<file path="src/rtl/mem_arbiter_if.sv">
// Request, response and memory buses around the data-memory arbiter.
// slave is the arbiter's view; master is the requester/memory side.
interface mem_arbiter_if #(
    parameter int ADDR_W = 32
);
    logic              if_req;
    logic [ADDR_W-1:0] if_addr;
    logic              if_gnt;
    logic              if_rvalid;
    logic [31:0]       if_rdata;
    logic              ls_req;
    logic              ls_we;
    logic [ADDR_W-1:0] ls_addr;
    logic [1:0]        ls_size;
    logic              ls_unsigned;
    logic [31:0]       ls_wdata;
    logic              ls_gnt;
    logic              ls_rvalid;
    logic [31:0]       ls_rdata;
    logic [ADDR_W-1:0] mem_addr;
    logic [31:0]       mem_wdata;
    logic [3:0]        mem_bmask;
    logic              mem_wren;
    logic [31:0]       mem_rdata;

    modport slave (
        input  if_req, if_addr,
        input  ls_req, ls_we, ls_addr, ls_size,
        input  ls_unsigned, ls_wdata, mem_rdata,
        output if_gnt, if_rvalid, if_rdata,
        output ls_gnt, ls_rvalid, ls_rdata,
        output mem_addr, mem_wdata, mem_bmask, mem_wren
    );

    modport master (
        output if_req, if_addr,
        output ls_req, ls_we, ls_addr, ls_size,
        output ls_unsigned, ls_wdata, mem_rdata,
        input  if_gnt, if_rvalid, if_rdata,
        input  ls_gnt, ls_rvalid, ls_rdata,
        input  mem_addr, mem_wdata, mem_bmask, mem_wren
    );
endinterface

</file>
<file path="src/rtl/mem_arbiter.sv">
// Round-robin IF/LS arbiter for the shared data memory; splits misaligned
// LS accesses into two word beats and returns registered, extended loads.
module mem_arbiter #(
    parameter int ADDR_W = 32
) (
    input  logic         i_clk,
    input  logic         i_reset,
    mem_arbiter_if.slave bus
);
    typedef enum logic {IDLE, SPLIT} state_t;

    state_t            state, state_nx;
    logic              last_ls;
    logic              if_sel, ls_sel;
    logic [1:0]        off;
    logic [7:0]        mask_base, mask8;
    logic [63:0]       data64;
    logic              split;
    logic [ADDR_W-1:0] word_a;

    logic [ADDR_W-1:0] s_addr;
    logic [3:0]        s_mask;
    logic [31:0]       s_data;
    logic [1:0]        s_size;
    logic              s_uns;
    logic              s_we;
    logic [1:0]        s_off;
    logic [31:0]       s_word;

    function automatic logic [31:0] extract(
        input logic [63:0] raw,
        input logic [1:0]  sh,
        input logic [1:0]  size,
        input logic        uns
    );
        logic [63:0] v;
        v = raw >> {sh, 3'b000};
        unique case (size)
            2'b00:   return {{24{~uns & v[7]}}, v[7:0]};
            2'b01:   return {{16{~uns & v[15]}}, v[15:0]};
            default: return v[31:0];
        endcase
    endfunction

    always_comb begin
        off = bus.ls_addr[1:0];
        unique case (bus.ls_size)
            2'b00:   mask_base = 8'h01;
            2'b01:   mask_base = 8'h03;
            default: mask_base = 8'h0f;
        endcase
        mask8  = mask_base << off;
        data64 = {32'h0, bus.ls_wdata} << {off, 3'b000};
        split  = |mask8[7:4];
        word_a = bus.ls_addr >> 2;

        // Round robin: on contention the port not granted last wins.
        if_sel = 1'b0;
        ls_sel = 1'b0;
        if (state == IDLE && !i_reset) begin
            if_sel = bus.if_req && (!bus.ls_req || last_ls);
            ls_sel = bus.ls_req && !if_sel;
        end

        state_nx      = state;
        bus.if_gnt    = if_sel;
        bus.ls_gnt    = ls_sel;
        bus.mem_addr  = '0;
        bus.mem_wdata = '0;
        bus.mem_bmask = '0;
        bus.mem_wren  = 1'b0;

        if (state == SPLIT) begin
            bus.mem_addr  = s_addr;
            bus.mem_wdata = s_data;
            bus.mem_bmask = s_we ? s_mask : 4'b0000;
            bus.mem_wren  = s_we;
            state_nx      = IDLE;
        end else if (if_sel) begin
            bus.mem_addr = bus.if_addr >> 2;
        end else if (ls_sel) begin
            bus.mem_addr  = word_a;
            bus.mem_wdata = data64[31:0];
            bus.mem_bmask = bus.ls_we ? mask8[3:0] : 4'b0000;
            bus.mem_wren  = bus.ls_we;
            if (split) state_nx = SPLIT;
        end
    end

    always_ff @(posedge i_clk or posedge i_reset) begin
        if (i_reset) begin
            state         <= IDLE;
            last_ls       <= 1'b1;
            bus.if_rvalid <= 1'b0;
            bus.if_rdata  <= '0;
            bus.ls_rvalid <= 1'b0;
            bus.ls_rdata  <= '0;
            s_addr        <= '0;
            s_mask        <= '0;
            s_data        <= '0;
            s_size        <= '0;
            s_uns         <= 1'b0;
            s_we          <= 1'b0;
            s_off         <= '0;
            s_word        <= '0;
        end else begin
            state         <= state_nx;
            bus.if_rvalid <= if_sel;
            bus.ls_rvalid <= 1'b0;
            if (if_sel) begin
                last_ls      <= 1'b0;
                bus.if_rdata <= bus.mem_rdata;
            end
            if (ls_sel) begin
                last_ls <= 1'b1;
                if (split) begin
                    s_addr <= word_a + ADDR_W'(1);
                    s_mask <= mask8[7:4];
                    s_data <= data64[63:32];
                    s_size <= bus.ls_size;
                    s_uns  <= bus.ls_unsigned;
                    s_we   <= bus.ls_we;
                    s_off  <= off;
                    s_word <= bus.mem_rdata;
                end else begin
                    bus.ls_rvalid <= 1'b1;
                    bus.ls_rdata  <= bus.ls_we ? 32'h0 :
                        extract({32'h0, bus.mem_rdata}, off,
                                bus.ls_size, bus.ls_unsigned);
                end
            end
            if (state == SPLIT) begin
                bus.ls_rvalid <= 1'b1;
                bus.ls_rdata  <= s_we ? 32'h0 :
                    extract({bus.mem_rdata, s_word}, s_off, s_size, s_uns);
            end
        end
    end
endmodule

</file>
<file path="src/flat_wrapper.sv">
// flat-port wrapper written by rule: the top's interface ports become plain ports
module mem_arbiter_flat 
#(
    parameter int ADDR_W = 32
)
  (i_clk, i_reset, bus_if_req, bus_if_addr, bus_ls_req, bus_ls_we, bus_ls_addr, bus_ls_size, bus_ls_unsigned, bus_ls_wdata, bus_mem_rdata, bus_if_gnt, bus_if_rvalid, bus_if_rdata, bus_ls_gnt, bus_ls_rvalid, bus_ls_rdata, bus_mem_addr, bus_mem_wdata, bus_mem_bmask, bus_mem_wren);
  mem_arbiter_if #(.ADDR_W(ADDR_W)) bus_i ();
  input  logic i_clk;
  input  logic i_reset;
  input wire logic [$bits(bus_i.if_req)-1:0] bus_if_req;
  input wire logic [$bits(bus_i.if_addr)-1:0] bus_if_addr;
  input wire logic [$bits(bus_i.ls_req)-1:0] bus_ls_req;
  input wire logic [$bits(bus_i.ls_we)-1:0] bus_ls_we;
  input wire logic [$bits(bus_i.ls_addr)-1:0] bus_ls_addr;
  input wire logic [$bits(bus_i.ls_size)-1:0] bus_ls_size;
  input wire logic [$bits(bus_i.ls_unsigned)-1:0] bus_ls_unsigned;
  input wire logic [$bits(bus_i.ls_wdata)-1:0] bus_ls_wdata;
  input wire logic [$bits(bus_i.mem_rdata)-1:0] bus_mem_rdata;
  output wire logic [$bits(bus_i.if_gnt)-1:0] bus_if_gnt;
  output wire logic [$bits(bus_i.if_rvalid)-1:0] bus_if_rvalid;
  output wire logic [$bits(bus_i.if_rdata)-1:0] bus_if_rdata;
  output wire logic [$bits(bus_i.ls_gnt)-1:0] bus_ls_gnt;
  output wire logic [$bits(bus_i.ls_rvalid)-1:0] bus_ls_rvalid;
  output wire logic [$bits(bus_i.ls_rdata)-1:0] bus_ls_rdata;
  output wire logic [$bits(bus_i.mem_addr)-1:0] bus_mem_addr;
  output wire logic [$bits(bus_i.mem_wdata)-1:0] bus_mem_wdata;
  output wire logic [$bits(bus_i.mem_bmask)-1:0] bus_mem_bmask;
  output wire logic [$bits(bus_i.mem_wren)-1:0] bus_mem_wren;
  assign bus_i.if_req = bus_if_req;
  assign bus_i.if_addr = bus_if_addr;
  assign bus_i.ls_req = bus_ls_req;
  assign bus_i.ls_we = bus_ls_we;
  assign bus_i.ls_addr = bus_ls_addr;
  assign bus_i.ls_size = bus_ls_size;
  assign bus_i.ls_unsigned = bus_ls_unsigned;
  assign bus_i.ls_wdata = bus_ls_wdata;
  assign bus_i.mem_rdata = bus_mem_rdata;
  assign bus_if_gnt = bus_i.if_gnt;
  assign bus_if_rvalid = bus_i.if_rvalid;
  assign bus_if_rdata = bus_i.if_rdata;
  assign bus_ls_gnt = bus_i.ls_gnt;
  assign bus_ls_rvalid = bus_i.ls_rvalid;
  assign bus_ls_rdata = bus_i.ls_rdata;
  assign bus_mem_addr = bus_i.mem_addr;
  assign bus_mem_wdata = bus_i.mem_wdata;
  assign bus_mem_bmask = bus_i.mem_bmask;
  assign bus_mem_wren = bus_i.mem_wren;
  mem_arbiter #(.ADDR_W(ADDR_W)) u_core (.i_clk(i_clk), .i_reset(i_reset), .bus(bus_i));
endmodule
</file>
<file path="config.mk">
export PLATFORM = asap7
export DESIGN_NAME = mem_arbiter_flat
export DESIGN_NICKNAME = d
export VERILOG_FILES = /design/src/rtl/mem_arbiter_if.sv /design/src/rtl/mem_arbiter.sv /design/src/flat_wrapper.sv
export SDC_FILE = /design/constraint.sdc
export NUM_CORES = 1
export LEC_CHECK = 0
export ABC_AREA = 1
export BUFFER_PORTS_ARGS = -buffer_cell BUFx2_ASAP7_75t_R
export CAP_MARGIN = 10
export CORE_AREA = 1 1 20.4 18.7
export CORNER = BC
export CTS_BUF_LIST = BUFx16f_ASAP7_75t_R
export CTS_CLUSTER_DIAMETER = 5
export DETAILED_ROUTE_END_ITERATION = 10
export DIE_AREA = 0 0 21.4 19.7
export PLACE_DENSITY = 0.9
export SYNTH_ARGS = -nofsm -noshare
export SYNTH_HDL_FRONTEND = slang
export SYNTH_SLANG_ARGS = --single-unit
</file>
<file path="constraint.sdc">
# times in ps, capacitances in fF
create_clock -name i_clk -period 1050 [get_ports i_clk]
set_clock_uncertainty 20 [all_clocks]
set_input_delay 105 -clock i_clk [delete_from_list [all_inputs] [get_ports i_clk]]
set_output_delay 105 -clock i_clk [all_outputs]
set_load 2 [all_outputs]
</file>
<file path="asap7_excerpts/config.mk">
# Excerpt of asap7/config.mk
# The design's config.mk overrides what is set with ?=.
export DONT_USE_CELLS          = *x1p*_ASAP7* *xp*_ASAP7*
export DONT_USE_CELLS          += SDF* ICG*
export IO_PLACER_H             ?= M4
export IO_PLACER_V             ?= M5
export MIN_ROUTING_LAYER       ?= M2
export MIN_CLK_ROUTING_LAYER   ?= M4
export MAX_ROUTING_LAYER       ?= M7
</file>
<file path="asap7_excerpts/tech.lef">
# Excerpt of asap7/lef/asap7_tech_1x_201209.lef
LAYER M2
  TYPE ROUTING ;
  DIRECTION HORIZONTAL ;
  WIDTH 0.018 ;
  PITCH 0.045 0.036 ;
END M2
LAYER M3
  TYPE ROUTING ;
  DIRECTION VERTICAL ;
  PITCH 0.036 ;
  WIDTH 0.018 ;
END M3
LAYER M4
  TYPE ROUTING ;
  DIRECTION HORIZONTAL ;
  PITCH 0.048 ;
  WIDTH 0.024 ;
END M4
LAYER M5
  TYPE ROUTING ;
  DIRECTION VERTICAL ;
  PITCH 0.048 ;
  WIDTH 0.024 ;
END M5
LAYER M6
  TYPE ROUTING ;
  DIRECTION HORIZONTAL ;
  PITCH 0.064 ;
  WIDTH 0.032 ;
END M6
LAYER M7
  TYPE ROUTING ;
  DIRECTION VERTICAL ;
  PITCH 0.064 ;
  WIDTH 0.032 ;
  TYPE ROUTING ;
  DIRECTION VERTICAL ;
END M7
# Excerpt of asap7/lef/asap7sc7p5t_28_R_1x_220121a.lef
SITE asap7sc7p5t
  CLASS CORE ;
  SIZE 0.054 BY 0.270 ;
END asap7sc7p5t
</file>
<file path="asap7_excerpts/setRC.tcl">
# Excerpt of asap7/setRC.tcl
# Resistance in kohm and capacitance in fF, per um of wire. Final timing uses extracted values instead.
set_layer_rc -layer M2 -resistance 4.62311E-02 -capacitance 1.84542E-01
set_layer_rc -layer M3 -resistance 3.63251E-02 -capacitance 1.53955E-01
set_layer_rc -layer M4 -resistance 2.03083E-02 -capacitance 1.89434E-01
set_layer_rc -layer M5 -resistance 1.93005E-02 -capacitance 1.71593E-01
set_layer_rc -layer M6 -resistance 1.18619E-02 -capacitance 1.76146E-01
set_layer_rc -layer M7 -resistance 1.25311E-02 -capacitance 1.47030E-01
set_wire_rc -signal -resistance 3.23151E-02 -capacitance 1.73323E-01
set_wire_rc -clock -resistance 5.13971E-02 -capacitance 1.44549E-01
</file>
<file path="asap7_excerpts/cells.lib">
/* An excerpt, not the whole library; the values are those that the flow read. Cells: for some kinds
   of gate, the type with the most instances after synthesis of the first run. It also covers part
   of the worst setup path after synthesis of the first run. Some of that path's arcs have their
   delay table, with only the index points near the path's slews and loads. Of an arc's conditions,
   only those that set its delay on the path are kept. All files have the units and conditions of
   the first. Everything else is left out. */
/* asap7/lib/NLDM/asap7sc7p5t_AO_RVT_FF_nldm_211120.lib.gz */
library (asap7sc7p5t_AO_RVT_FF_nldm_211120) {
  delay_model : table_lookup;
  capacitive_load_unit (1,ff);
  leakage_power_unit : "1pW";
  time_unit : "1ps";
  voltage_unit : "1V";
  nom_temperature : 0;
  nom_voltage : 0.77;
  operating_conditions (PVT_0P77V_0C) {
    process : 1;
    temperature : 0;
    voltage : 0.77;
  }
  lu_table_template (delay_template_7x7_x1) {
    variable_1 : input_net_transition;
    variable_2 : total_output_net_capacitance;
  }
  cell (AO21x1_ASAP7_75t_R) {
    area : 0.08748;
    leakage_power () {
      value : 82.0151;
    }
    pin (Y) {
      direction : output;
      function : "(A1 * A2) + (B)";
      max_capacitance : 46.08;
    }
    pin (A1) {
      direction : input;
      capacitance : 0.620008;
    }
    pin (A2) {
      direction : input;
      capacitance : 0.634173;
    }
    pin (B) {
      direction : input;
      capacitance : 0.634463;
    }
  }
  cell (AO32x1_ASAP7_75t_R) {
    area : 0.11664;
    pin (Y) {
      direction : output;
      function : "(A1 * A2 * A3) + (B1 * B2)";
      max_capacitance : 46.08;
      timing () {
        related_pin : "A2";
        timing_sense : positive_unate;
        timing_type : combinational;
        when : "(A1 * A3 * B1 * !B2)";
        cell_fall (delay_template_7x7_x1) {
          index_1 ("5, 10, 20");
          index_2 ("1.44, 2.88, 5.76");
          values ( \
            "22.6815, 26.7646, 33.937", \
            "23.839, 27.9285, 35.1319", \
            "26.1286, 30.1894, 37.3923" \
          );
        }
      }
    }
    pin (A1) {
      direction : input;
      capacitance : 0.555933;
    }
    pin (A2) {
      direction : input;
      capacitance : 0.469737;
    }
    pin (A3) {
      direction : input;
      capacitance : 0.517448;
    }
    pin (B1) {
      direction : input;
      capacitance : 0.485909;
    }
    pin (B2) {
      direction : input;
      capacitance : 0.443089;
    }
  }
  cell (AOI21x1_ASAP7_75t_R) {
    area : 0.11664;
    pin (Y) {
      direction : output;
      function : "(!A1 * !B) + (!A2 * !B)";
      max_capacitance : 23.04;
      timing () {
        related_pin : "A1";
        timing_sense : negative_unate;
        timing_type : combinational;
        cell_fall (delay_template_7x7_x1) {
          index_1 ("20, 40");
          index_2 ("0.36, 0.72");
          values ( \
            "8.44254, 9.59539", \
            "10.4824, 11.9973" \
          );
        }
      }
    }
    pin (A1) {
      direction : input;
      capacitance : 1.23979;
    }
    pin (A2) {
      direction : input;
      capacitance : 1.08977;
    }
    pin (B) {
      direction : input;
      capacitance : 1.24162;
    }
  }
}
/* asap7/lib/NLDM/asap7sc7p5t_INVBUF_RVT_FF_nldm_220122.lib.gz */
library (asap7sc7p5t_INVBUF_RVT_FF_nldm_211120) {
  lu_table_template (delay_template_7x7_x1) {
    variable_1 : input_net_transition;
    variable_2 : total_output_net_capacitance;
  }
  cell (BUFx2_ASAP7_75t_R) {
    area : 0.0729;
    pin (Y) {
      direction : output;
      function : "A";
      max_capacitance : 92.16;
      timing () {
        related_pin : "A";
        timing_sense : positive_unate;
        timing_type : combinational;
        cell_rise (delay_template_7x7_x1) {
          index_1 ("20, 40");
          index_2 ("5.76, 11.52, 23.04, 46.08");
          values ( \
            "23.4934, 31.2509, 46.5124, 76.8973", \
            "27.2907, 35.1222, 50.3904, 80.7705" \
          );
        }
        cell_fall (delay_template_7x7_x1) {
          index_1 ("5, 10");
          index_2 ("2.88, 5.76, 11.52");
          values ( \
            "15.6055, 19.421, 26.363", \
            "17.2451, 21.0313, 27.9712" \
          );
        }
      }
    }
    pin (A) {
      direction : input;
      capacitance : 0.577042;
    }
  }
  cell (INVx1_ASAP7_75t_R) {
    area : 0.04374;
    pin (Y) {
      direction : output;
      function : "!A";
      max_capacitance : 46.08;
      timing () {
        related_pin : "A";
        timing_sense : negative_unate;
        timing_type : combinational;
        cell_rise (delay_template_7x7_x1) {
          index_1 ("20, 40");
          index_2 ("2.88, 5.76, 11.52");
          values ( \
            "16.0743, 23.6779, 38.7117", \
            "21.4407, 30.6086, 45.8807" \
          );
        }
      }
    }
    pin (A) {
      direction : input;
      capacitance : 0.683716;
    }
  }
}
/* asap7/lib/NLDM/asap7sc7p5t_SIMPLE_RVT_FF_nldm_211120.lib.gz */
library (asap7sc7p5t_SIMPLE_RVT_FF_nldm_250407) {
  cell (NOR2x1_ASAP7_75t_R) {
    area : 0.08748;
    cell_leakage_power : 45.8729;
    leakage_power () {
      value : 45.8729;
    }
    pin (Y) {
      direction : output;
      function : "(!A * !B)";
      max_capacitance : 46.08;
    }
    pin (A) {
      direction : input;
      capacitance : 1.08944;
    }
    pin (B) {
      direction : input;
      capacitance : 1.10419;
    }
  }
}
/* asap7/lib/NLDM/asap7sc7p5t_SEQ_RVT_FF_nldm_220123.lib */
library (asap7sc7p5t_SEQ_RVT_FF_nldm_220123) {
  cell (DFFASRHQNx1_ASAP7_75t_R) {
    area : 0.37908;
    leakage_power () {
      value : 190.671;
    }
    pin (QN) {
      direction : output;
      function : "IQN";
      max_capacitance : 46.08;
    }
    pin (CLK) {
      direction : input;
      capacitance : 0.503152;
    }
    pin (D) {
      direction : input;
      capacitance : 0.623429;
    }
    pin (RESETN) {
      direction : input;
      capacitance : 0.802909;
    }
    pin (SETN) {
      direction : input;
      capacitance : 1.16446;
    }
    ff (IQN,IQNN) {
      clear : "!SETN";
      clocked_on : "CLK";
      next_state : "!D";
      preset : "!RESETN";
    }
  }
}
</file>
* Use of the excerpt's cells after synthesis of the first run
** Cells by type
- AO21x1 :: number 199, total area 17.409 um2
- NOR2x1 :: number 180, total area 15.746 um2
- DFFASRHQNx1 :: number 164, total area 62.169 um2
- INVx1 :: number 154, total area 6.736 um2
- AOI21x1 :: number 99, total area 11.547 um2
- BUFx2 :: number 86, total area 6.269 um2
- AO32x1 :: number 18, total area 2.100 um2
- types not in the excerpt (27) :: number 548, total area 58.524 um2
- all cells :: number 1448, total area 180.500 um2

* Worst setup path after synthesis of the first run, arc by arc
Ideal clock, no wire load.
** Start of the path
- Path type :: input to output
- Arrival at the input port :: 105.0 ps
** Arc by arc
- BUFx2 :: pins A->Y, edge in and out fall->fall, input transition 0.0 ps, fanout 8, output load 8.12 fF, cell delay 20.7 ps, arrival at the output 125.7 ps
- INVx1 :: pins A->Y, edge in and out fall->rise, input transition 23.0 ps, fanout 4, output load 2.97 fF, cell delay 17.1 ps, arrival at the output 142.8 ps
- BUFx2 :: pins A->Y, edge in and out rise->rise, input transition 22.5 ps, fanout 10, output load 6.06 fF, cell delay 24.4 ps, arrival at the output 167.2 ps
- BUFx2 :: pins A->Y, edge in and out rise->rise, input transition 21.1 ps, fanout 10, output load 9.05 fF, cell delay 28.1 ps, arrival at the output 195.3 ps
- BUFx2 :: pins A->Y, edge in and out rise->rise, input transition 29.8 ps, fanout 10, output load 11.76 fF, cell delay 33.5 ps, arrival at the output 228.8 ps
- AOI21x1 :: pins A1->Y, edge in and out rise->fall, input transition 37.8 ps, fanout 1, output load 0.47 fF, cell delay 10.7 ps, arrival at the output 239.4 ps
- AO32x1 :: pins A2->Y, edge in and out fall->fall, input transition 12.8 ps, fanout 1, output load 2.00 fF, cell delay 26.1 ps, arrival at the output 265.5 ps
** End of the path
- Arrival :: 265.5 ps
- Data required time :: 925.0 ps
- Setup slack :: 659.5 ps

==> summary.md, run 1 <==
| Metric | Value |
|---|---|
| Status | completed |
| Hold crit path type | reg -> reg |
| Post-cts hold buffer count | 0 |
| Core Box Area | 339 µm² |
| Sequential area share after synthesis | 34.4% |
| DR pass1 iterations | 4 |
| Total CTS buffers | 17 |
| Setup crit start kind | primary input |
| Die H | 19.7 µm |
| Area of the die | 422 µm² |
| Gpl congestion | 0.611 |
| Mapped cell area | 181 µm² |
| Unrepaired setup endpoints after global routing | no |
| Clk sinks | 164 |
| Clock Latency Late Sink | 50 ps |
| Initial Util | 53.2% |
| Post-Synthesis Cells | 1448 |
| Main combinational cell family by area after synthesis | compound AO/OA/AOI/OAI gates |
| Share of cells above drive strength 1 | 25.7% |
| Top delay family on crit path | buffers and inverters |
| WL/cell | 2.37 µm |
| Finished Core Util | 62.3% |
| Ys flop type | DFFASRHQNx1 |
| # DRC | 0 |
| Adder-Cell Fraction of Synth Area | 0% |
| Vias per inst | 7.62 |
| Avg Cell Area, Syn | 0.125 µm² |
| Post-layout min period | 558 ps |
| CP Capture Type | flip-flop |
| Number of I/O pins | 273 |
| R2r startpoint | u_core.state$_DFF_PP0_ |
| CP Max Fanout | 76 |
| Routed wire length | 4630 µm |
| Worst path bufs/invs | 3 |
| Gr ovfl total | 0 |
| Final Power | 1.03 mW |
| NetSw | 0.395 mW |
| GRT Util Overall | 13.2% |
| CP max-delay cell | INVx2 |
| Hold Crit Start | u_core.s_mask[0]$_DFFE_PP0P_ |
| Crit path DAT | 568 ps |
| Simple logic cell fraction of the synthesized area | 25.1% |
| Vias in the first global route | 13600 |
| Final slew viol count | 0 |
| Max VDD drop | 2510 µV |
| Req. time, crit path | 1060 ps |
| Hold slack | 18.0 ps |
| Max transition margin | 13.7% |
| Die Wd | 21.4 µm |
| Yosys Warn Count | 1 |
| Diode count | 0 |
| Post-DP HPWL | 3430 µm |
| Setup tns final | 0 ps |
| XOR/XNOR share of the synthesized area | 1.87% |
| Post-cts sizing count | 0 |
| Cell-internal power | 0.635 mW |
| First-pass GRT wire length | 7120 µm |
| Worst-path clk slew | 12 ps |
| Layout net count | 1943 |
| Post-synth cell types | 34 |
| CP max stage delay | 103 ps |
| Worst setup path category | in -> reg |
| Number of synthesized register bits | 164 |
| Crit-path cells | BUFx2 > INVx2 > AND2x2 > OR2x2 > NOR2x2 > INVx2 > AND2x2 > AOI21x1 |
| Tcrit/Tclk final | 53.2% |
| Post-CTS Setup Inserts | 0 |
| Final Hold Fails | 0 |
| Fraction of registers with async set/reset | 100% |
| Number of max-cap violations | 0 |
| Buffers on Ports | 269 |
| H-tree depth | 4 |
| Switching Share | 38.4% |
| Total number of vias | 14900 |
| Post-route insts no fill | 1950 |
| Antenna viol nets, final | 0 |
| Iter 0 DRT Violations | 355 |
| CTS Buffer Depth | 2 |
| Clock share of power | 25.5% |
| P per Cell Area | 4880 nW/µm² |
| Setup violators final | 0 |
| Placed Instances | 1918 |
| CTS tree | done |
| Area grow syn2layout | 17.1% |
| Comb pwr share | 41.2% |
| Root buffer cell | BUFx16f |
| Compound-gate portion of the synthesized area | 30.1% |
| Pin count of the biggest net entering global routing | 103 |
| Max Clock Freq | 1790 MHz |
| Leakage | 106 nW |
| Worst slew pin tran | 276 ps |
| Seq pwr share | 33.3% |
| Site row count | 65 |
| Reg-to-reg slack, setup | 498 ps |
| Crit path from | bus_ls_addr[1] |
-- sequential cells by signal, indices dropped and copies added, names as in the netlist, 2 cells and up --
| name | flops |
|---|---|
| u_core.s_off | 2 |
| u_core.s_addr | 31 |
| u_core.s_size | 2 |
| u_core.s_mask | 3 |
| u_core.bus.ls_rdata | 32 |
| u_core.s_data | 24 |
| u_core.s_word | 32 |
| u_core.bus.if_rdata | 32 |
-- layer usage --
layer	track usage, %	up-vias	wire length [µm]
M1	-	5351	-
M2	29.3	7887	1470
M3	26.3	1382	2210
M4	5.34	228	722
M5	4.07	2	222
M6	0	0	0
M7	0	-	0
-- power by group through the flow --
stage,combinational (mW),sequential [mW],clock [mW]
after floorplan,0.339,0.338,0
after global routing,0.442,0.346,0.272
final,0.425,0.343,0.263
after detailed placement,0.420,0.346,0
after CTS,0.421,0.343,0.265
after global placement,0.412,0.345,0
-- layout make-up --
class                           instances  area, µm²
Fill cell                            1701        128
Timing Repair Buffer                  283       21.4
Clock inverter                         15       1.15
Inverter                              158       7.06
Clock buffer                           17       5.45
Sequential cell                       164       62.2
Tap cell                              130       3.79
Multi-Input combinational cell       1018        103
Tie cell                              165       7.22
-- synth_stat cells, types with 5 or more instances --
library cell	n	area (µm²)
OAI21x1	102	11.9
BUFx3	17	1.49
DFFASRHQNx1	164	62.2
NOR2x1	180	15.7
AO32x1	18	2.10
OR2x2	12	1.05
BUFx2	86	6.27
AOI21x1	99	11.5
AO22x1	6	0.787
OAI22x1	27	3.94
AND3x1	44	3.85
NOR3x1	5	0.802
NAND2x1	135	11.8
NAND3x1	20	3.21
AND2x2	93	8.14
XNOR2x2	5	0.802
AO221x1	30	4.37
INVx1	154	6.74
XOR2x2	16	2.57
AO21x1	199	17.4
OA21x2	18	1.84
-- stage by stage --
step / setup WS (ps) / instance area (µm²)
3_5_place_dp: 454 / 205
6_report: 492 / 211
4_1_cts: 505 / 211
2_1_floorplan: 499 / 188
5_1_grt: 486 / 211
3_3_place_gp: 462 / 204
-- cells by family after synthesis --
kind of cell	after synthesis
AND/OR/NAND/NOR	495
buffers and inverters	264
XOR/XNOR	21
other	2
flip-flops	164
AO/OA/AOI/OAI	502
-- final timing paths --
path | to | cells after the start
worst max register to register | u_core.s_addr[24]$_DFFE_PP0P_ | 9
worst min-delay path | u_core.s_mask[0]$_DFFE_PP0P_ | 1
worst min register to register | u_core.s_mask[0]$_DFFE_PP0P_ | 1
max in group asynchronous | u_core.s_word[10]$_DFFE_PP0P_ | 4
worst max-delay path | u_core.s_addr[24]$_DFFE_PP0P_ | 8
min in group asynchronous | u_core.s_mask[2]$_DFFE_PP0P_ | 3
-- worst reg2reg max path, stage delays in order, from the launching register on --
cell,delay (ps)
DFFASRHQNx1,48
INVx3,21
NOR2x2,52
AND3x1,38
BUFx3,36
INVx4,82
NOR2x2,70
INVx2,101
AND2x2,57
AOI21x1,10
-- cell usage in the layout (no fill, tap or decap), drive strengths merged --
cell       instances
AND3              44
AND2              93
AOI211             2
OAI22             27
INV              173
NAND3             20
DFFASRHQN        164
AOI21             99
AO22               6
AO32              18
TIELO              1
NAND2            136
NOR3               5
OA21              18
AND4               2
XOR2              16
AO21             199
AOI22              1
OAI21            102
OR2               12
BUF              300
NOR2             182
AO221             30
TIEHI            164
OR4                1
XNOR2              5
Power figures use the tool's default switching activity.
==> run 2: changes to the inputs <==
- ABC_AREA: 1 -> 0
- CORE_AREA: 1 1 20.4 18.7 -> 1 1 20.5 18.7
- DIE_AREA: 0 0 21.4 19.7 -> 0 0 21.5 19.7
- PLACE_DENSITY: 0.9 -> 0.89
- clock period: 1050 -> 488 ps (I/O delays scaled with it)
==> summary.md, run 2 <==
| Metric | Value |
|---|---|
| Status | completed |
| Share of the synthesized area in the top cell type | 36.3% (+1.9 points) |
| Switching Share | 34.6% (-3.8 points) |
| GRT Util Overall | 12.5% (-0.74 points) |
| Fill cells | 1712 (+0.65%) |
| Hold path depth | 3 (+2) |
| Yosys Warn Count | 1 (unchanged) |
| Clock share of power | 26.3% (+0.8 points) |
| Crit path from | u_core.state$_DFF_PP0_ |
| Top-count cell post-synth | INVx1 |
| Hold crit path type | in -> reg |
| Unrepaired setup endpoints after global routing | no |
| CP Capture Type | output pin |
| Clk sinks | 164 (unchanged) |
| Setup WS pre-CTS | 134 ps (-320 ps) |
| Worst-path clk slew | 12 ps (about the same) |
| Most frequent cells in the layout | BUFx2 (301), INVx1 (167), DFFASRHQNx1 (164), TIEHIx1 (164), NAND2x1 (149) |
| Diode count | 0 (unchanged) |
| Leakage | 111 nW (+5.0%) |
| Crit-path cells | INVx2 > OR3x1 > AO21x1 > INVx2 > AO222x2 > BUFx2 |
| NetSw | 0.762 mW (+93%) |
| Clock Latency Late Sink | 53 ps (+3 ps) |
| Avg Cell Area, Syn | 0.131 µm² (+4.9%) |
| Number of synthesized register bits | 164 (unchanged) |
| Final slew viol count | 0 (unchanged) |
| # DRC | 0 (unchanged) |
| Core Box Area | 341 µm² (+0.56%) |
| Largest area contributor in the netlist | DFFASRHQNx1 |
| Max VDD drop | 5810 µV (+130%) |
| Total CTS buffers | 17 (unchanged) |
| Setup WS post-layout | 64.2 ps (-427 ps) |
| Comb pwr share | 41.0% (-0.2 points) |
| Layout net count | 1835 (-5.6%) |
| Gpl congestion | 0.614 (+0.56%) |
| Sequential area share after synthesis | 36.3% (+1.9 points) |
| Number of max-cap violations | 0 (unchanged) |
| Setup tns final | 0 ps (unchanged) |
| CP Max Fanout | 58 (-24%) |
| R2r startpoint | u_core.s_off[0]$_DFFE_PP0P_ |
| Iter 0 DRT Violations | 474 (+34%) |
| First-pass GRT wire length | 6770 µm (-4.9%) |
| Post-DP HPWL | 3250 µm (-5.2%) |
| Die H | 19.7 µm (unchanged) |
| Placed Instances | 1778 (-7.3%) |
| Crit path DAT | 355 ps (-213 ps) |
| Ys flop type | DFFASRHQNx1 |
| Post-CTS Setup Inserts | 0 (unchanged) |
| Max transition margin | 19.7% (+6.0 points) |
| Post-route insts no fill | 1842 (-5.5%) |
| Vias per inst | 7.81 (+2.6%) |
| Initial Util | 50.1% (-3.1 points) |
| Hold Crit Start | bus_ls_addr[18] |
| Routed wire length | 4440 µm (-3.9%) |
| Buffers on Ports | 269 (unchanged) |
| Largest regs | u_core.bus.if_rdata (32), u_core.bus.ls_rdata (32), u_core.s_word (32) |
| Area of the die | 424 µm² (+0.47%) |
| Worst slew pin tran | 257 ps (-19.2 ps) |
| WL/cell | 2.41 µm (+1.7%) |
| Site row count | 65 (unchanged) |
| Number of I/O pins | 273 (unchanged) |
| Most instantiated cells after synthesis | INVx1 (169), DFFASRHQNx1 (164), NAND2x1 (149) |
| H-tree depth | 4 (unchanged) |
| Cell-internal power | 1.44 mW (+130%) |
| Root buffer cell | BUFx16f |
| FF-to-FF path depth | 6 (-3) |
| Pin count of the biggest net entering global routing | 118 (+15%) |
| CTS Buffer Depth | 2 (unchanged) |
| Commonest non-fill, non-tap cell in the layout | BUFx2 |
| Seq pwr share | 32.8% (-0.5 points) |
| CP max-delay cell | AO222x2 |
| Most used cell, CP | INVx2 |
| Worst setup path category | reg -> out |
| Post-Synthesis Cells | 1309 (-9.6%) |
| Req. time, crit path | 419 ps (-640 ps) |
| Die Wd | 21.5 µm (+0.47%) |
| Final Hold Fails | 0 (unchanged) |
| Gr ovfl total | 0 (unchanged) |
| Tcrit/Tclk final | 86.9% |
| Setup crit start kind | flip-flop |
| Post-layout min period | 424 ps |
| CP max stage delay | 65 ps (-38 ps) |
| CTS tree | done |
| Main area contributors after synthesis | DFFASRHQNx1 (36%), OA21x2 (7.8%), NAND2x1 (7.6%) |
| Area grow syn2layout | 19.0% |
| Post-synth cell types | 41 (+21%) |
| Fraction of registers with async set/reset | 100% (unchanged) |
| Max Clock Freq | 2360 MHz |
| Antenna viol nets, final | 0 (unchanged) |
| Mapped cell area | 171 µm² (-5.2%) |
| DR pass1 iterations | 4 (unchanged) |
| Setup violators final | 0 (unchanged) |
| P per Cell Area | 10800 nW/µm² (+120%) |
| Vias in the first global route | 12700 (-6.4%) |
| Share of cells above drive strength 1 | 43.8% (+18 points) |
| Total number of vias | 14400 (-3.1%) |
## run 2: final cells by class
cell class	count	area [µm²]	share of cell area (%)
tie	165	7.22	3.54
clock inverter	15	1.49	0.730
timing repair buffer	316	23.4	11.5
tap	130	3.79	1.86
multi-input combinational	863	92.5	45.4
clock buffer	17	5.45	2.68
sequential	164	62.2	30.5
inverter	172	7.64	3.75
## run 2: path summary, 6_finish.rpt
kind                                                  endpoint  slack (ps)
max in group asynchronous        u_core.s_word[26]$_DFFE_PP0P_         289
setup reg to reg           u_core.bus.ls_rdata[26]$_DFFE_PP0P_         127
hold / removal                   u_core.s_addr[16]$_DFFE_PP0P_           1
min in group asynchronous         u_core.s_addr[0]$_DFFE_PP0P_          12
setup / recovery                              bus_mem_addr[19]          64
hold reg to reg                   u_core.s_mask[0]$_DFFE_PP0P_          18
## run 2: power groups by stage
| stage | combinational [mW] | clock, mW | sequential [mW] |
|---|---|---|---|
| 6_report | 0.902 | 0.579 | 0.721 |
| 3_5_place_dp | 0.884 | 0 | 0.728 |
| 2_1_floorplan | 0.712 | 0 | 0.717 |
| 3_3_place_gp | 0.874 | 0 | 0.726 |
| 4_1_cts | 0.893 | 0.581 | 0.720 |
| 5_1_grt | 0.936 | 0.600 | 0.727 |
## run 2: kinds of logic (layout without fill, tap and decap cells)
family / after synthesis / after routing / share of synthesized area [%]
xor gates and xnor gates: 26 / 26 / 2.49
DFF: 164 / 164 / 36.3
other: 2 / 165 / 0.0511
and+or+nand+nor: 389 / 389 / 20.6
buffers and inverters: 280 / 520 / 9.56
AOI/OAI and AO/OA: 448 / 448 / 31.0
## run 2: routing by layer
layer | routed length [µm] | track usage (%) | part of all wire (%) | up-vias
M7 | 0 | 0 | 0 | -
M1 | - | - | - | 5170
M2 | 1500 | 30.0 | 34 | 7692
M6 | 0 | 0 | 0 | 0
M3 | 2050 | 23.4 | 46 | 1287
M5 | 230 | 4.12 | 5.2 | 0
M4 | 663 | 4.14 | 15 | 246
## run 2: per-stage QoR
stage | utilization, % | instance area, µm² | hold slack (ps) | total power, mW
floorplan | - | 178 | 16.0 | 1.43
global placement | 57.0 | 194 | 17.3 | 1.60
detailed placement | 57.0 | 194 | 17.4 | 1.61
CTS | 59.6 | 204 | 0.0167 | 2.19
global route | 59.7 | 204 | 0.0240 | 2.26
finish | 59.7 | 204 | 1.01 | 2.20
## run 2: critical path: cells and delay by family (launching register included)
family / cells / cell delay [ps]
AOI/OAI and AO/OA: 2 / 82
and+or+nand+nor: 1 / 19
DFF: 1 / 64
buffers and inverters: 3 / 84
## run 2: timing repair
item	4_1_cts	5_1_grt
endpoints found under the hold margin	33	2
endpoints found under the setup margin	0	0
hold buffers	30	2
resized for setup	0	0
==> run 3: changes to the inputs <==
- CORE_AREA: 1 1 20.5 18.7 -> 1 1 19.9 18.2
- DIE_AREA: 0 0 21.5 19.7 -> 0 0 20.9 19.2
- PLACE_DENSITY: 0.89 -> 0.9
- clock period: 488 -> 430 ps (I/O delays scaled with it)
==> summary.md, run 3 (synthesis gave the netlist of run 2 again) <==
| Metric | Value |
|---|---|
| Initial Util | 53.4% (+3.2 points) |
| Total CTS buffers | 17 (unchanged) |
| Commonest non-fill, non-tap cell in the layout | BUFx2 |
| Die H | 19.2 µm (-2.5%) |
| CP Max Fanout | 32 (-45%) |
| Vias in the first global route | 13100 (+3.1%) |
| Largest regs | u_core.bus.if_rdata (32), u_core.bus.ls_rdata (32), u_core.s_word (32) |
| Iter 0 DRT Violations | 541 (+14%) |
| Final Power | 2.56 mW (+16%) |
| Worst slew pin tran | 251 ps (-5.50 ps) |
| Vias per inst | 7.93 (+1.5%) |
| Area grow syn2layout | 21.7% |
| # DRC | 0 (unchanged) |
| Share of cells above drive strength 1 | 44.6% (+0.81 points) |
| Status | completed |
| Leakage | 113 nW (+1.9%) |
| Setup tns final | 0 ps (unchanged) |
| DR pass1 iterations | 4 (unchanged) |
| Diode count | 0 (unchanged) |
| Worst-path clk slew | 12 ps (about the same) |
| Buffers on Ports | 269 (unchanged) |
| FF-to-FF path depth | 6 (unchanged) |
| Clk sinks | 164 (unchanged) |
| Hold path depth | 3 (unchanged) |
| Site row count | 63 (-3.1%) |
| Most frequent cells in the layout | BUFx2 (326), INVx1 (168), DFFASRHQNx1 (164), TIEHIx1 (164), NAND2x1 (149) |
| Unrepaired setup endpoints after global routing | no |
| Gr ovfl total | 0 (unchanged) |
| Max transition margin | 21.4% (+1.7 points) |
| CTS tree | done |
| Crit path DAT | 312 ps (-43 ps) |
| Root buffer cell | BUFx16f |
| Max VDD drop | 6280 µV (+8.0%) |
| Hold slack | 0.718 ps (-0.293 ps) |
| Hold crit path type | in -> reg |
| Clock Latency Late Sink | 50 ps (-3 ps) |
| Post-layout min period | 375 ps |
| Layout net count | 1862 (+1.5%) |
| Worst setup path category | reg -> out |
| Number of I/O pins | 273 (unchanged) |
| Routed wire length | 4450 µm (about the same) |
| Pin count of the biggest net entering global routing | 99 (-16%) |
| Post-cts hold buffer count | 57 (+90%) |
| First-pass GRT wire length | 6820 µm (+0.72%) |
| Final slew viol count | 0 (unchanged) |
| P per Cell Area | 12300 nW/µm² (+14%) |
| Setup crit start kind | flip-flop |
| Core Box Area | 321 µm² (-6.0%) |
| Antenna viol nets, final | 0 (unchanged) |
| Area of the die | 401 µm² (-5.3%) |
| CP Capture Type | output pin |
| Total number of vias | 14800 (+2.8%) |
| Req. time, crit path | 367 ps (-52 ps) |
| Number of max-cap violations | 0 (unchanged) |
| Max Clock Freq | 2670 MHz |
| Tcrit/Tclk final | 87.2% |
| WL/cell | 2.38 µm (-1.2%) |
| H-tree depth | 4 (unchanged) |
| Gpl congestion | 0.615 (+0.23%) |
| CTS Buffer Depth | 2 (unchanged) |
| Post-cts sizing count | 0 (unchanged) |
| Post-CTS Setup Inserts | 0 (unchanged) |
| Setup violators final | 0 (unchanged) |
| GRT Util Overall | 13.2% (+0.72 points) |
| Final Hold Fails | 0 (unchanged) |
| Die Wd | 20.9 µm (-2.8%) |
| Post-DP HPWL | 3210 µm (-1.0%) |
-- run 3: final timing paths --
check	from	end	slack, ps
min in group asynchronous	i_reset	u_core.s_addr[7]$_DFFE_PP0P_	20
worst max register to register	u_core.state$_DFF_PP0_	u_core.bus.if_rdata[3]$_DFFE_PP0P_	111
worst min register to register	u_core.s_mask[0]$_DFFE_PP0P_	u_core.s_mask[0]$_DFFE_PP0P_	18
worst max-delay path	u_core.state$_DFF_PP0_	bus_mem_addr[0]	55
worst min-delay path	bus_ls_wdata[31]	u_core.s_data[23]$_DFFE_PP0P_	0.7
max in group asynchronous	i_reset	u_core.bus.ls_rdata[25]$_DFFE_PP0P_	222
-- run 3: worst max-delay path: stages, from the launching register on --
cell         delay [ps]
DFFASRHQNx1          65
INVx2                14
OR3x1                24
AO21x1               19
INVx1                69
AO222x2              39
BUFx2                16
-- run 3: report_power, final --
part,total (mW),internal (mW),switching [mW]
registers,0.819,0.719,0.100
clock network,0.714,0.398,0.316
logic,1.03,0.533,0.497
-- run 3: per-stage QoR --
stage          utilization [%]  std cells  area, µm²  setup slack [ps]
3_5_place_dp              60.7       1776        195               102
4_1_cts                   65.0       1865        208              59.5
2_1_floorplan                -       1472        178              8.86
3_3_place_gp              60.7       1776        195               104
5_1_grt                   65.0       1865        208              44.6
6_report                  65.0       1865        208              55.0
-- run 3: final cells by class --
cell class                      instances  area [µm²]
Timing Repair Buffer                  343        25.5
Clock inverter                         15        4.11
Sequential cell                       164        62.2
Tap cell                              126        3.67
Inverter                              172        7.63
Multi-Input combinational cell        863        92.5
Fill cell                            1514         112
Clock buffer                           17        5.45
Tie cell                              165        7.22
-- run 3: layer usage --
metal  track usage (%)  share of wire (%)  wire length, µm
M7                   0                  0                0
M6                   0               0.22               10
M5                4.41                5.2              230
M4                3.91                 15              684
M3                25.4                 47             2080
M2                31.5                 32             1440
